### config.mk
export PLATFORM = ihp-sg13g2
export DESIGN_NAME = fpga_io_edge_ctrl_flat
export DESIGN_NICKNAME = d
export VERILOG_FILES = /design/src/rtl/fpga_io_edge_ctrl_if.sv /design/src/rtl/fpga_io_edge_ctrl.sv /design/src/flat_wrapper.sv
export SDC_FILE = /design/constraint.sdc
export NUM_CORES = 1
export LEC_CHECK = 0
export ABC_CLOCK_PERIOD_IN_PS = 900
export BUFFER_PORTS_ARGS = -buffer_cell sg13g2_buf_2
export CAP_MARGIN = 10
export CORE_AREA = 20 20 149 152
export DETAILED_ROUTE_END_ITERATION = 10
export DIE_AREA = 0 0 169 172
export GPL_TIMING_DRIVEN = 0
export HOLD_SLACK_MARGIN = 0.08
export PLACE_DENSITY = 0.75
export SLEW_MARGIN = 20
export SYNTH_ARGS = -nofsm -noshare
export SYNTH_HDL_FRONTEND = slang
export SYNTH_SLANG_ARGS = --single-unit
export TNS_END_PERCENT = 20
### constraint.sdc
create_clock -name clk -period 0.9 [get_ports clk]
set_input_delay 0.18 -clock clk [delete_from_list [all_inputs] [get_ports clk]]
set_output_delay 0.18 -clock clk [all_outputs]
set_load 0.005 [all_outputs]
### src/rtl/fpga_io_edge_ctrl_if.sv
`default_nettype none
// +--------------------------------------------------------------------------+
// | fpga_io_edge_ctrl_if                                                     |
// | Config scan chain and pad/fabric bus for one IO tile row.                |
// | Rev 1.0                                                                  |
// +--------------------------------------------------------------------------+
interface fpga_io_edge_ctrl_if #(
    parameter int NUM_IO = 10
);
    logic              scan_en;
    logic              scan_in;
    logic              scan_out;
    logic              cfg_commit;
    logic              cfg_ready;
    logic              cfg_err;
    logic [NUM_IO-1:0] pad_in;
    logic [NUM_IO-1:0] pad_out;
    logic [NUM_IO-1:0] pad_oe;
    logic [NUM_IO-1:0] fab_out;
    logic [NUM_IO-1:0] fab_in;

    modport master (
        output scan_en, scan_in, cfg_commit, pad_in, fab_out,
        input  scan_out, cfg_ready, cfg_err, pad_out, pad_oe, fab_in
    );

    modport slave (
        input  scan_en, scan_in, cfg_commit, pad_in, fab_out,
        output scan_out, cfg_ready, cfg_err, pad_out, pad_oe, fab_in
    );
endinterface
`default_nettype wire

### src/rtl/fpga_io_edge_ctrl.sv
`default_nettype none
// +--------------------------------------------------------------------------+
// | fpga_io_edge_ctrl                                                        |
// | Scan-configured IO tile row with checked shadow-to-active commit.        |
// | Rev 1.0                                                                  |
// +--------------------------------------------------------------------------+
module fpga_io_edge_ctrl #(
    parameter int NUM_IO      = 10,
    parameter int SYNC_STAGES = 2
) (
    input  wire logic          clk,
    input  wire logic          rst_n,
    fpga_io_edge_ctrl_if.slave io
);
    localparam int CFG_BITS = 4;
    localparam int TOT      = NUM_IO * CFG_BITS;
    localparam int CNT_W    = $clog2(TOT + 1);
    localparam logic [CNT_W-1:0] TOT_CNT = CNT_W'(TOT);
    localparam int OE_BIT    = 0;
    localparam int OREG_BIT  = 1;
    localparam int IREG_BIT  = 2;
    localparam int ISYNC_BIT = 3;

    logic [TOT-1:0]   shadow_q,  shadow_d;
    logic [TOT-1:0]   active_q,  active_d;
    logic [CNT_W-1:0] bit_cnt_q, bit_cnt_d;
    logic             cfg_err_q, cfg_err_d;

    logic [NUM_IO-1:0]                  out_q;
    logic [NUM_IO-1:0]                  in_q;
    logic [SYNC_STAGES-1:0][NUM_IO-1:0] sync_q;

    logic              w_cfg_ready;
    logic              w_commit_ok;
    logic [NUM_IO-1:0] w_pad_oe;
    logic [NUM_IO-1:0] w_pad_out;
    logic [NUM_IO-1:0] w_fab_in;

    assign w_cfg_ready = (bit_cnt_q == TOT_CNT);
    assign w_commit_ok = io.cfg_commit && !io.scan_en && w_cfg_ready;

    // A commit can only be accepted with scan_en low, so shift and load never collide.
    always_comb begin
        shadow_d  = shadow_q;
        active_d  = active_q;
        bit_cnt_d = bit_cnt_q;
        cfg_err_d = cfg_err_q;
        if (io.scan_en) begin
            shadow_d = {shadow_q[TOT-2:0], io.scan_in};
            if (bit_cnt_q != TOT_CNT) begin
                bit_cnt_d = bit_cnt_q + 1'b1;
            end
        end
        if (io.cfg_commit) begin
            if (w_commit_ok) begin
                active_d  = shadow_q;
                bit_cnt_d = '0;
                cfg_err_d = 1'b0;
            end else begin
                cfg_err_d = 1'b1;
            end
        end
    end

    always_ff @(posedge clk or negedge rst_n) begin
        if (!rst_n) begin
            shadow_q  <= '0;
            active_q  <= '0;
            bit_cnt_q <= '0;
            cfg_err_q <= 1'b0;
        end else begin
            shadow_q  <= shadow_d;
            active_q  <= active_d;
            bit_cnt_q <= bit_cnt_d;
            cfg_err_q <= cfg_err_d;
        end
    end

    // Pad registers run every cycle regardless of mode, so a mode switch is glitch-free but unflushed.
    always_ff @(posedge clk or negedge rst_n) begin
        if (!rst_n) begin
            out_q  <= '0;
            in_q   <= '0;
            sync_q <= '0;
        end else begin
            out_q  <= io.fab_out;
            in_q   <= io.pad_in;
            sync_q <= {sync_q[SYNC_STAGES-2:0], io.pad_in};
        end
    end

    generate
        for (genvar i = 0; i < NUM_IO; i++) begin : g_tile
            logic [CFG_BITS-1:0] w_cfg;
            assign w_cfg        = active_q[CFG_BITS*i +: CFG_BITS];
            assign w_pad_oe[i]  = w_cfg[OE_BIT];
            assign w_pad_out[i] = w_cfg[OREG_BIT] ? out_q[i] : io.fab_out[i];
            assign w_fab_in[i]  = w_cfg[ISYNC_BIT] ? sync_q[SYNC_STAGES-1][i] :
                                  (w_cfg[IREG_BIT] ? in_q[i] : io.pad_in[i]);
        end
    endgenerate

    assign io.pad_oe    = w_pad_oe;
    assign io.pad_out   = w_pad_out;
    assign io.fab_in    = w_fab_in;
    assign io.scan_out  = shadow_q[TOT-1];
    assign io.cfg_ready = w_cfg_ready;
    assign io.cfg_err   = cfg_err_q;

endmodule
`default_nettype wire

### src/flat_wrapper.sv
// flat-port wrapper written by rule: the top's interface ports become plain ports
module fpga_io_edge_ctrl_flat 
#(
    parameter int NUM_IO      = 10,
    parameter int SYNC_STAGES = 2
)
  (clk, rst_n, io_scan_en, io_scan_in, io_cfg_commit, io_pad_in, io_fab_out, io_scan_out, io_cfg_ready, io_cfg_err, io_pad_out, io_pad_oe, io_fab_in);
  fpga_io_edge_ctrl_if #(.NUM_IO(NUM_IO)) io_i ();
  input  wire logic clk;
  input  wire logic rst_n;
  input wire logic [$bits(io_i.scan_en)-1:0] io_scan_en;
  input wire logic [$bits(io_i.scan_in)-1:0] io_scan_in;
  input wire logic [$bits(io_i.cfg_commit)-1:0] io_cfg_commit;
  input wire logic [$bits(io_i.pad_in)-1:0] io_pad_in;
  input wire logic [$bits(io_i.fab_out)-1:0] io_fab_out;
  output wire logic [$bits(io_i.scan_out)-1:0] io_scan_out;
  output wire logic [$bits(io_i.cfg_ready)-1:0] io_cfg_ready;
  output wire logic [$bits(io_i.cfg_err)-1:0] io_cfg_err;
  output wire logic [$bits(io_i.pad_out)-1:0] io_pad_out;
  output wire logic [$bits(io_i.pad_oe)-1:0] io_pad_oe;
  output wire logic [$bits(io_i.fab_in)-1:0] io_fab_in;
  assign io_i.scan_en = io_scan_en;
  assign io_i.scan_in = io_scan_in;
  assign io_i.cfg_commit = io_cfg_commit;
  assign io_i.pad_in = io_pad_in;
  assign io_i.fab_out = io_fab_out;
  assign io_scan_out = io_i.scan_out;
  assign io_cfg_ready = io_i.cfg_ready;
  assign io_cfg_err = io_i.cfg_err;
  assign io_pad_out = io_i.pad_out;
  assign io_pad_oe = io_i.pad_oe;
  assign io_fab_in = io_i.fab_in;
  fpga_io_edge_ctrl #(.NUM_IO(NUM_IO), .SYNC_STAGES(SYNC_STAGES)) u_core (.clk(clk), .rst_n(rst_n), .io(io_i));
endmodule
**After elaboration in Yosys (flattened, before gate mapping)**

Index checks and enable logic that the tools add are counted.

- Memory bits (writable): 0
- ROM bits: 0
- Latch bits: 0
- Register bits after elaboration: 117
- Input port bits: 25
- Memories kept: 0

- Equality and inequality tests: 2
- Reductions and logical operators: 4
- Muxes and demuxes: 35
- Multipliers: 0
- Divide/modulo/power cells: 0
- Bitwise operators: 0
- Add/sub/neg operators: 1
- $lt $le $gt $ge: 0
- Shift-type cells: 0

Operators by type and width:

| operator | number |
|---|---|
| 1-bit two-way mux | 31 |
| 6-bit two-way mux | 4 |
| 6-bit by 1-bit adder with 6-bit output (second input constant) | 1 |
| 6-bit equality test (second input constant) | 1 |
| 6-bit inequality test (second input constant) | 1 |
| 1-bit logical AND | 2 |
| 2-bit AND reduction | 1 |
| 1-bit zero test | 1 |

**Depth between registers and ports, before layout**

Gate-level depths: netlist of run 1.

- Word-level depth: 5
- Mapped depth: 5
- Mapped depth without buffers: 3

**Worst setup path after synthesis of run 1**

Ideal clock, no wire load.

- Kind: register to register
- Start point: reg u_core.bit_cnt_q[3]
- End point: reg u_core.active_q[39]
- Arrival time: 807 ps
- Slack: -29 ps
- Clock period less this slack: 929 ps
- Setup time: 122 ps
- Stages on the path, launching flop included: 6
- Cells stage by stage: dfrbpq_1 nor2b_2 and4_1 buf_8 buf_16 mux2_1

- Longest elaborated chain between the ends: 3

Ends and longest elaborated chain:

| what | line | source |
|---|---|---|
| start, declared | fpga_io_edge_ctrl.sv:26 | `logic [CNT_W-1:0] bit_cnt_q, bit_cnt_d;` |
| start signal, assigned | fpga_io_edge_ctrl.sv:74 | `bit_cnt_q <= bit_cnt_d;` |
| 6-bit equality test | fpga_io_edge_ctrl.sv:39 | `assign w_cfg_ready = (bit_cnt_q == TOT_CNT);` |
| 1-bit logical AND | fpga_io_edge_ctrl.sv:40 | `assign w_commit_ok = io.cfg_commit && !io.scan_en && w_cfg_ready;` |
| 2-bit AND reduction (no source line) | -- |  |
| end signal, assigned | fpga_io_edge_ctrl.sv:73 | `active_q <= active_d;` |
| end, declared | fpga_io_edge_ctrl.sv:25 | `logic [TOT-1:0] active_q, active_d;` |

Every way passes these cells.
A chain may end at the register's enable or synchronous reset.

**Worst setup path in the final report of run 1**

- Start point: reg u_core.bit_cnt_q[3]
- End point: out io_cfg_ready

- Longest elaborated chain between the ends: 1

Ends and longest elaborated chain:

| what | line | source |
|---|---|---|
| 6-bit equality test | fpga_io_edge_ctrl.sv:39 |  |
| end, declared | flat_wrapper.sv:17 | `output wire logic [$bits(io_i.cfg_ready)-1:0] io_cfg_ready;` |

Every way passes these cells.

==> flow_summary_export.csv, run 1 <==
group,metric,value,unit
worst_setup_path,arrival,1030,ps
placed_design,gp_routability_congestion,0.495,
synth,syn_area,8280,µm²
floorplanning,ios,58,
drt,wl,13.2,mm
clock_tree,clock_sinks,117,
clock_tree,cts_buffers,49,
power,internal-power,11.5,mW
placed_design,port_buffers,57,
drt,vias,2775,
floorplanning,die_h,172,µm
grt,track_usage,6.42,%
synth,synth_seq_cells,117,
sta,max_clock_freq,829,MHz
grt,antenna_found_initial,0,
synth,synth_nets,318,
worst_setup_path,worst_setup_path_end_kind,"output port",
finish,final_common_cell,"dfrbpq_1",
power,p_per_area,1270,nW/µm²
synth,synth_cell_types,21,
worst_setup_path,worstSetupStartpointType,"register",
synth,synth_cells,293,
placed_design,hpwlAfterDp,8.53,mm
drt,drc_errors,0,
drt,postRouteAntennaNets,0,
worst_setup_path,crit_fanout,2,
power,p_clk_share,30.8,%
grt,grt_pass1_vias,3160,
sta,drv_fanout,1,
placed_design,placed_area,9010,µm²
floorplanning,dieArea,29100,µm²
outcome,outcome,"finished with violations",
clock_tree,cts-root-buf,"buf_4",
floorplanning,rows,34,
grt,grt.overflow.total,0,
power,peakVddDrop,0.0133,V
synth,ys_seq_area_share,69.2,%
finish,layout-drive-gt1-share,35.4,%
finish,n_fill_cell,737,
clock_tree,clk_latency,420,ps
power,p_seq_share,61.5,%
power,power,13.8,mW
sta,maxSlewViolCount,0,
sta,fin_ws,-306,ps
drt,wire_per_inst,26.9,µm
synth,yosys_warnings,1,
drt,drt-initial-drc-count,68,
finish,register_area,5780,µm²
finish,layout.nets,507,
sta,rsz0062_at_grt,"true",
sta,worst_pin_slew,233,ps
power,p_switching,2.31,mW
floorplanning,start_util,50.1,%
finish,diodes,0,
placed_design,placedCellCount,379,
clock_tree,htree_levels,5,
outcome,violations,"fanout limit, setup timing",
floorplanning,die_w,169,µm
job,cap_violations,0,
clock_tree,clk_pin_slew,40,ps
power,p_leak,452,nW
sta,slew-limit-headroom,90.7,%
sta,setup_viol,74,
sta,skew,8.42,ps
finish,fin_area,10800,µm²
grt,grt_start_max_net_pins,17,
clock_tree,cts_max_path_buffers,3,
clock_tree,cts_tree,"done",
worst_setup_path,required,720,ps
finish,instances_no_fill,491,
finish,syn2layout_area_growth,30.7,%
grt,grt_pass1_wl,20.8,mm
sta,fin_hold_ws,146,ps
synth,synth_area_per_cell,28.3,µm²
floorplanning,taps,0,
sta,min_period,1210,ps
sta,hold_viol,0,
floorplanning,fp.coreArea,16500,µm²
drt,vias_per_cell,5.65,
finish,multi_input_comb_area,2320,µm²
sta,period_share,134,%
worst_hold_path,hp-class,"in2reg",
power,combinationalPowerShare,7.7,%
drt,drtPass1Iterations,4,
worst_setup_path,worstSetupPathType,"reg2out",
power,sw_frac_of_total,16.8,%
finish,final_cell_mix,"dfrbpq_1 (89), mux2_1 (87), buf_2 (66)",
==> power by group through the flow <==
stage | sequential (mW) | combinational, mW | clock, mW
global route | 8.55 | 1.16 | 4.53
finish | 8.47 | 1.06 | 4.24
global placement | 8.53 | 0.827 | 0
CTS | 8.47 | 1.00 | 4.25
floorplan | 8.41 | 0.604 | 0
detailed placement | 8.53 | 0.886 | 0
==> cells by family (layout without fill, tap and decap cells) <==
| family | Yosys count | after routing | synth area share, % |
|---|---|---|---|
| compound gates | 23 | 23 | 2.52 |
| xor+xnor | 4 | 4 | 0.701 |
| buf+inv | 20 | 218 | 3.46 |
| flops | 117 | 117 | 69.2 |
| mux | 90 | 90 | 19.8 |
| simple gates | 39 | 39 | 4.34 |
==> Yosys cell counts (all sizes together) <==
library cell	instances	share of area (%)
a21oi	11	1.2
and3	1	0.15
and4	2	0.35
buf	20	3.5
dfrbpq	117	69
mux2	90	20
nand2	13	1.1
nand2b	2	0.22
nand3	1	0.11
nand4	2	0.26
nor2	4	0.39
nor2b	13	1.6
o21ai	12	1.3
or3	1	0.15
xnor2	4	0.70
==> routing by layer <==
layer	wire (µm)	global-route usage, %
Metal3	5200	9.47
Metal4	63	0
Metal2	7960	17.2
Metal5	0	0
==> stage by stage <==
step / setup slack (ps) / utilization, % / setup TNS (ps)
floorplan: -11.2 / - / -289
global placement: -906 / 53.2 / -106080
detailed placement: -508 / 54.5 / -40010
CTS: -249 / 64.2 / -9690
global route: -363 / 65.5 / -17220
finish: -306 / 65.5 / -12750
==> layout make-up <==
cell class | count | area share, %
Timing Repair Buffer | 141 | 15.3
Clock inverter | 11 | 0.553
Sequential cell | 117 | 53.4
Multi-Input combinational cell | 156 | 21.4
Clock buffer | 49 | 7.91
Buffer | 17 | 1.39
==> worst max-delay path: stages, from the launching register on <==
cell and delay [ps]:
dfrbpq_2 190, nor2b_2 110, and3_1 140, buf_1 80
buf_2 90
==> timing repair <==
action	in CTS	in global routing
setup endpoints to repair	81	91
hold endpoints to repair	22	0
setup buffers	19	15
pin swaps	4	9
resized for setup	42	24
hold buffers	22	0
==> state kept, by name, summed over array words and instances, names as in the netlist <==
signal             count
u_core.bit_cnt_q       6
u_core.active_q       40
u_core.io.cfg_err      1
u_core.shadow_q       40
u_core.in_q           10
u_core.sync_q         10
u_core.out_q          10
==> path summary, 6_finish.rpt <==
kind,from,end,slack [ps],cells past startpoint
worst max-delay path,u_core.bit_cnt_q[3]$_DFF_PN0_,io_cfg_ready,-310,4
worst min-delay path,io_scan_en,u_core.shadow_q[34]$_DFFE_PN0P_,150,4
worst max register to register,u_core.bit_cnt_q[3]$_DFF_PN0_,u_core.active_q[30]$_DFFE_PN0P_,-300,9
worst min register to register,u_core.in_q[2]$_DFF_PN0_,u_core.sync_q[12]$_DFF_PN0_,210,0
max in group asynchronous,rst_n,u_core.active_q[11]$_DFFE_PN0P_,80,5
min in group asynchronous,rst_n,u_core.shadow_q[1]$_DFFE_PN0P_,240,3
Note: power is estimated with default switching activity, not from simulation.
==> run 2, diff against run 1 <==
- CORE_AREA: 20 20 149 152 -> 20 20 129 175
- DIE_AREA: 0 0 169 172 -> 0 0 149 195
- PLACE_DENSITY: 0.75 -> 0.76
==> run 2 against run 1 <==
Effect of this change:
- via count rose by 0.58%
- critical path depth rose by 3
- clock power increased by 74%
- register-to-register slack improved by 120 ps
- final area grew 4.4%
- largest cell class unchanged
- total power up 23%
- core utilization is 3.4 points higher
- clock skew about the same
- the run still ends with fanout limit, setup timing unresolved
==> flow_summary_export.csv, run 2 (synthesis results as in run 1) <==
group,metric,value,unit
clock_tree,clk_pin_slew,20,ps
worst_hold_path,hp-class,"in2async",
placed_design,place_ws,-409,ps
worst_setup_path,critPathMostFrequentCell,"buf_16",
sta,skew,8.30,ps
worst_setup_path,path_buf_inv,4,
worst_setup_path,r2r_cells,7,
finish,top_regs,"u_core.active_q: 40 flops, u_core.shadow_q: 40 flops",
worst_setup_path,r2r_slack,-180,ps
finish,instances_no_fill,474,
drt,drtPass1Iterations,4,
worst_setup_path,cp_num_cells,7,
worst_setup_path,slowest_delay,190,ps
worst_setup_path,required,1140,ps
sta,maxSlewViolCount,0,
outcome,outcome,"finished with violations",
sta,setup_viol,61,
finish,multi_input_comb_area,2310,µm²
clock_tree,htree_levels,5,
power,p_per_area,1500,nW/µm²
drt,vias_per_cell,5.89,
power,p_leak,442,nW
clock_tree,cts_max_path_buffers,3,
worst_setup_path,crit_fanout,8,
finish,n_fill_cell,649,
clock_tree,cts_buffers,49,
finish,final_cell_mix,"dfrbpq_1 (90), mux2_1 (87), buf_2 (64)",
floorplanning,fp.coreArea,16400,µm²
sta,hold_viol,0,
grt,grt_pass1_vias,3031,
sta,drv_fanout,1,
sta,min_period,1080,ps
floorplanning,rows,40,
clock_tree,clk_latency,360,ps
worst_setup_path,worstSetupPathType,"reg2reg",
worst_setup_path,cp_slowest_cell,"dfrbpq_2",
placed_design,placed_area,9000,µm²
job,cap_violations,0,
finish,layout-drive-gt1-share,35.4,%
finish,register_area,5780,µm²
grt,track_usage,6.58,%
floorplanning,taps,0,
floorplanning,dieArea,29100,µm²
grt,grt_start_max_net_pins,17,
placed_design,hpwlAfterDp,8.85,mm
drt,vias,2791,
worst_setup_path,arrival,1320,ps
drt,drt-initial-drc-count,123,
drt,drc_errors,0,
finish,syn2layout_area_growth,36.4,%
grt,grt_pass1_wl,21.2,mm
placed_design,gp_routability_congestion,0.494,
clock_tree,clock_sinks,117,
sta,fin_ws,-178,ps
worst_setup_path,reg2reg_to,"u_core.active_q[30]$_DFFE_PN0P_",
grt,grt.overflow.total,0,
floorplanning,start_util,50.5,%
clock_tree,cts_tree,"done",
finish,layout.nets,490,
sta,period_share,120,%
drt,wire_per_inst,29.3,µm
sta,rsz0062_at_grt,"true",
power,peakVddDrop,0.0142,V
worst_setup_path,worstSetupStartpointType,"register",
sta,max_clock_freq,928,MHz
finish,utilization,68.9,%
finish,diodes,0,
worst_setup_path,worst_setup_path_end_kind,"register",
finish,fin_area,11300,µm²
sta,worst_pin_slew,244,ps
worst_setup_path,path_delay_family,"buffers and inverters",
floorplanning,ios,58,
floorplanning,die_h,195,µm
worst_setup_path,r2r_start,"u_core.bit_cnt_q[5]$_DFF_PN0_",
worst_setup_path,worstPathCellList,"nor2b_2, buf_1, and4_1, buf_8, buf_16, buf_16, mux2_1",
sta,slew-limit-headroom,90.3,%
outcome,violations,"fanout limit, setup timing",
clock_tree,cts-root-buf,"buf_8",
finish,final_common_cell,"dfrbpq_1",
placed_design,placedCellCount,378,
floorplanning,die_w,149,µm
placed_design,port_buffers,57,
drt,wl,13.9,mm
drt,postRouteAntennaNets,0,
grt,antenna_found_initial,0,
==> run 2: area by class of cell <==
type	count	share of cell area, %
Sequential cell	117	51.2
Multi-Input combinational cell	156	20.4
Clock buffer	49	13.3
Timing Repair Buffer	121	12.1
Buffer	20	2.54
Clock inverter	11	0.530
==> run 2: worst reg2reg max path, delay by kind of cell (launching register included) <==
family / cells / stage delay [ps]
flops: 1 / 190
mux: 1 / 170
simple gates: 2 / 260
buf+inv: 4 / 340
==> run 2: worst max path at each step <==
stage / start / end / slack, ps
after floorplan: u_core.bit_cnt_q[5]$_DFF_PN0_ / u_core.active_q[39]$_DFFE_PN0P_ / -10
after global placement: rst_n / u_core.out_q[4]$_DFF_PN0_ / -890
after detailed placement: io_cfg_commit / u_core.active_q[6]$_DFFE_PN0P_ / -410
after CTS: u_core.bit_cnt_q[5]$_DFF_PN0_ / io_cfg_ready / -200
after global routing: u_core.active_q[30]$_DFFE_PN0P_ / io_fab_in[7] / -250
final: u_core.bit_cnt_q[5]$_DFF_PN0_ / u_core.active_q[30]$_DFFE_PN0P_ / -180
==> run 2: power by group <==
group | switching, mW | internal [mW]
clock network | 2.07 | 5.29
logic | 0.358 | 0.663
registers | 0.410 | 8.12
==> run 2: repair_timing <==
action,in CTS,in global routing
hold buffers,22,0
gates resized for setup,34,21
hold endpoints to repair,22,0
pin swaps,3,8
setup endpoints to repair,61,71
setup buffers,6,8
==> run 2: routing by layer <==
metal   GRT usage (%)  vias to the layer above  routed length, µm
Metal5              0                        -                  0
Metal4              0                        0                120
Metal3           9.13                       21               5240
Metal2           18.2                     1297               8520
Metal1              -                     1473                  -
==> run 2: stage by stage <==
step	hold WS, ps	power, mW	setup TNS (ps)
after floorplan	194	9.02	-289
final	166	16.9	-7510
after CTS	155	16.9	-4930
after global placement	195	9.37	-104000
after global routing	162	17.4	-9390
after detailed placement	199	9.45	-25890
==> run 3, diff against run 2 <==
- REMOVE_ABC_BUFFERS: not set -> 1
==> run 3 against run 2 <==
Effect of this change:
- the run still ends with fanout limit, setup timing unresolved
- core utilization is 1.5 points lower
- critical path depth down 3
- cell count shrank 1.7%
==> flow_summary_export.csv, run 3 (synthesis results as in run 1) <==
group,metric,value,unit
outcome,outcome,"finished with violations",
outcome,violations,"fanout limit, setup timing",
drt,wire_per_inst,29.0,µm
sta,maxSlewViolCount,0,
placed_design,port_buffers,57,
floorplanning,die_h,195,µm
floorplanning,rows,40,
sta,hold_viol,0,
clock_tree,htree_levels,5,
clock_tree,clk_latency,360,ps
worst_setup_path,worst_setup_path_end_kind,"output port",
clock_tree,cts_tree,"done",
finish,diodes,0,
drt,drt-metal2-wl,8.18,mm
worst_setup_path,worstSetupStartpointType,"register",
sta,worst_pin_slew,252,ps
power,p_switching,2.76,mW
sta,fin_hold_ws,182,ps
placed_design,gp_routability_congestion,0.496,
worst_setup_path,cp_slowest_cell,"dfrbpq_2",
drt,dr_wl_metal4,82,µm
power,sw_frac_of_total,16.4,%
finish,layout.nets,482,
drt,postRouteAntennaNets,0,
drt,vias_per_cell,5.89,
worst_setup_path,slowest_delay,190,ps
finish,utilization,67.4,%
finish,n_fill_cell,703,
drt,drtPass1Iterations,4,
worst_setup_path,crit_start,"u_core.active_q[2]$_DFFE_PN0P_",
grt,track_usage,6.63,%
worst_hold_path,hp-class,"in2reg",
grt,grt.overflow.total,0,
floorplanning,start_util,50.5,%
floorplanning,dieArea,29100,µm²
floorplanning,fp.coreArea,16400,µm²
drt,drc_errors,0,
sta,skew,6.18,ps
placed_design,placed_area,8770,µm²
clock_tree,clock_sinks,117,
worst_setup_path,r2r_slack,-150,ps
power,p_per_area,1520,nW/µm²
power,internal-power,14.1,mW
worst_setup_path,worstSetupPathType,"reg2out",
drt,dr_wl_metal3,5.23,mm
sta,slew-limit-headroom,89.9,%
clock_tree,cts_max_path_buffers,3,
clock_tree,cts_buffers,49,
worst_setup_path,arrival,900,ps
power,p_seq_share,50.6,%
power,combinationalPowerShare,6.0,%
sta,drv_fanout,1,
power,p_clk_share,43.4,%
power,peakVddDrop,0.0112,V
sta,rsz0062_at_grt,"true",
sta,fin_ws,-178,ps
finish,layout-drive-gt1-share,33.9,%
grt,grt_start_max_net_pins,17,
finish,final_cell_mix,"dfrbpq_1 (94), mux2_1 (87), buf_2 (67)",
placed_design,place_ws,-1040,ps
floorplanning,ios,58,
job,cap_violations,0,
worst_setup_path,r2r_start,"u_core.bit_cnt_q[3]$_DFF_PN0_",
grt,grt_pass1_wl,21.1,mm
sta,setup_viol,64,
power,p_leak,442,nW
worst_setup_path,worstPathCellList,"nor2b_2, a21oi_2, o21ai_1, buf_2",
floorplanning,taps,0,
grt,grt_pass1_vias,3050,
worst_setup_path,reg2reg_to,"u_core.active_q[23]$_DFFE_PN0P_",
drt,vias,2743,
worst_setup_path,r2r_cells,5,
finish,top_regs,"u_core.active_q: 40 flops, u_core.shadow_q: 40 flops",
placed_design,hpwlAfterDp,8.79,mm
clock_tree,clk_pin_slew,20,ps
drt,drt-initial-drc-count,137,
sta,min_period,1080,ps
worst_setup_path,required,720,ps
floorplanning,die_w,149,µm
finish,fin_area,11100,µm²
sta,period_share,120,%
worst_setup_path,crit_fanout,3,
worst_setup_path,crit_path_end,"io_fab_in[0]",
drt,wl,13.5,mm
sta,max_clock_freq,928,MHz
finish,syn2layout_area_growth,33.5,%
grt,antenna_found_initial,0,
clock_tree,cts-root-buf,"buf_8",
finish,final_common_cell,"dfrbpq_1",
sta,fin_tns_setup,-6160,ps
## run 3: routing by layer
metal / share of wire [%] / up-vias / global-route usage [%]
Metal3: 39 / 22 / 8.95
Metal4: 0.61 / 0 / 0
Metal1: - / 1465 / -
Metal2: 61 / 1256 / 18.6
Metal5: 0 / - / 0
## run 3: cell type report
cell class / count / area [µm²] / area share (%)
Clock buffer: 49 / 1500 / 13.6
Sequential cell: 117 / 5770 / 52.2
Multi-Input combinational cell: 156 / 2280 / 20.7
Timing Repair Buffer: 133 / 1440 / 13.0
Clock inverter: 11 / 59.9 / 0.542
## run 3: how the worst min path moves through the flow
stage / startpoint / end / slack, ps / depth (start not counted)
after CTS: io_scan_en / u_core.shadow_q[8]$_DFFE_PN0P_ / 190 / 3
after global placement: u_core.in_q[0]$_DFF_PN0_ / u_core.sync_q[10]$_DFF_PN0_ / 190 / 0
final: io_scan_en / u_core.shadow_q[8]$_DFFE_PN0P_ / 180 / 3
after global routing: io_scan_en / u_core.shadow_q[8]$_DFFE_PN0P_ / 200 / 3
after detailed placement: u_core.in_q[2]$_DFF_PN0_ / u_core.sync_q[12]$_DFF_PN0_ / 200 / 0
after floorplan: u_core.in_q[0]$_DFF_PN0_ / u_core.sync_q[10]$_DFF_PN0_ / 190 / 0
## run 3: metrics by stage
| step | total power [mW] | instances |
|---|---|---|
| 2_1_floorplan | 8.97 | 273 |
| 3_3_place_gp | 9.35 | 330 |
| 3_5_place_dp | 9.42 | 366 |
| 4_1_cts | 16.9 | 457 |
| 5_1_grt | 17.4 | 466 |
| 6_report | 16.8 | 466 |
## run 3: timing repair
item,CTS,global route
endpoints found under the setup margin,72,72
hold buffers,22,0
setup buffers,10,9
gates resized for setup,36,19
hold endpoints to repair,22,0
pin swaps,4,8
## run 3: power groups by stage
stage	clock (mW)	combinational, mW	sequential, mW
after CTS	7.38	0.999	8.51
after global placement	0	0.814	8.53
after floorplan	0	0.566	8.41
after detailed placement	0	0.879	8.54
after global routing	7.66	1.12	8.59
final	7.29	1.02	8.51
## run 3: critical path, delay by kind of cell, from the launching register on
family	cells	cell delay, ps
DFF	1	190
AOI/OAI and AO/OA	2	170
buffers and inverters	1	110
and+or+nand+nor	1	60
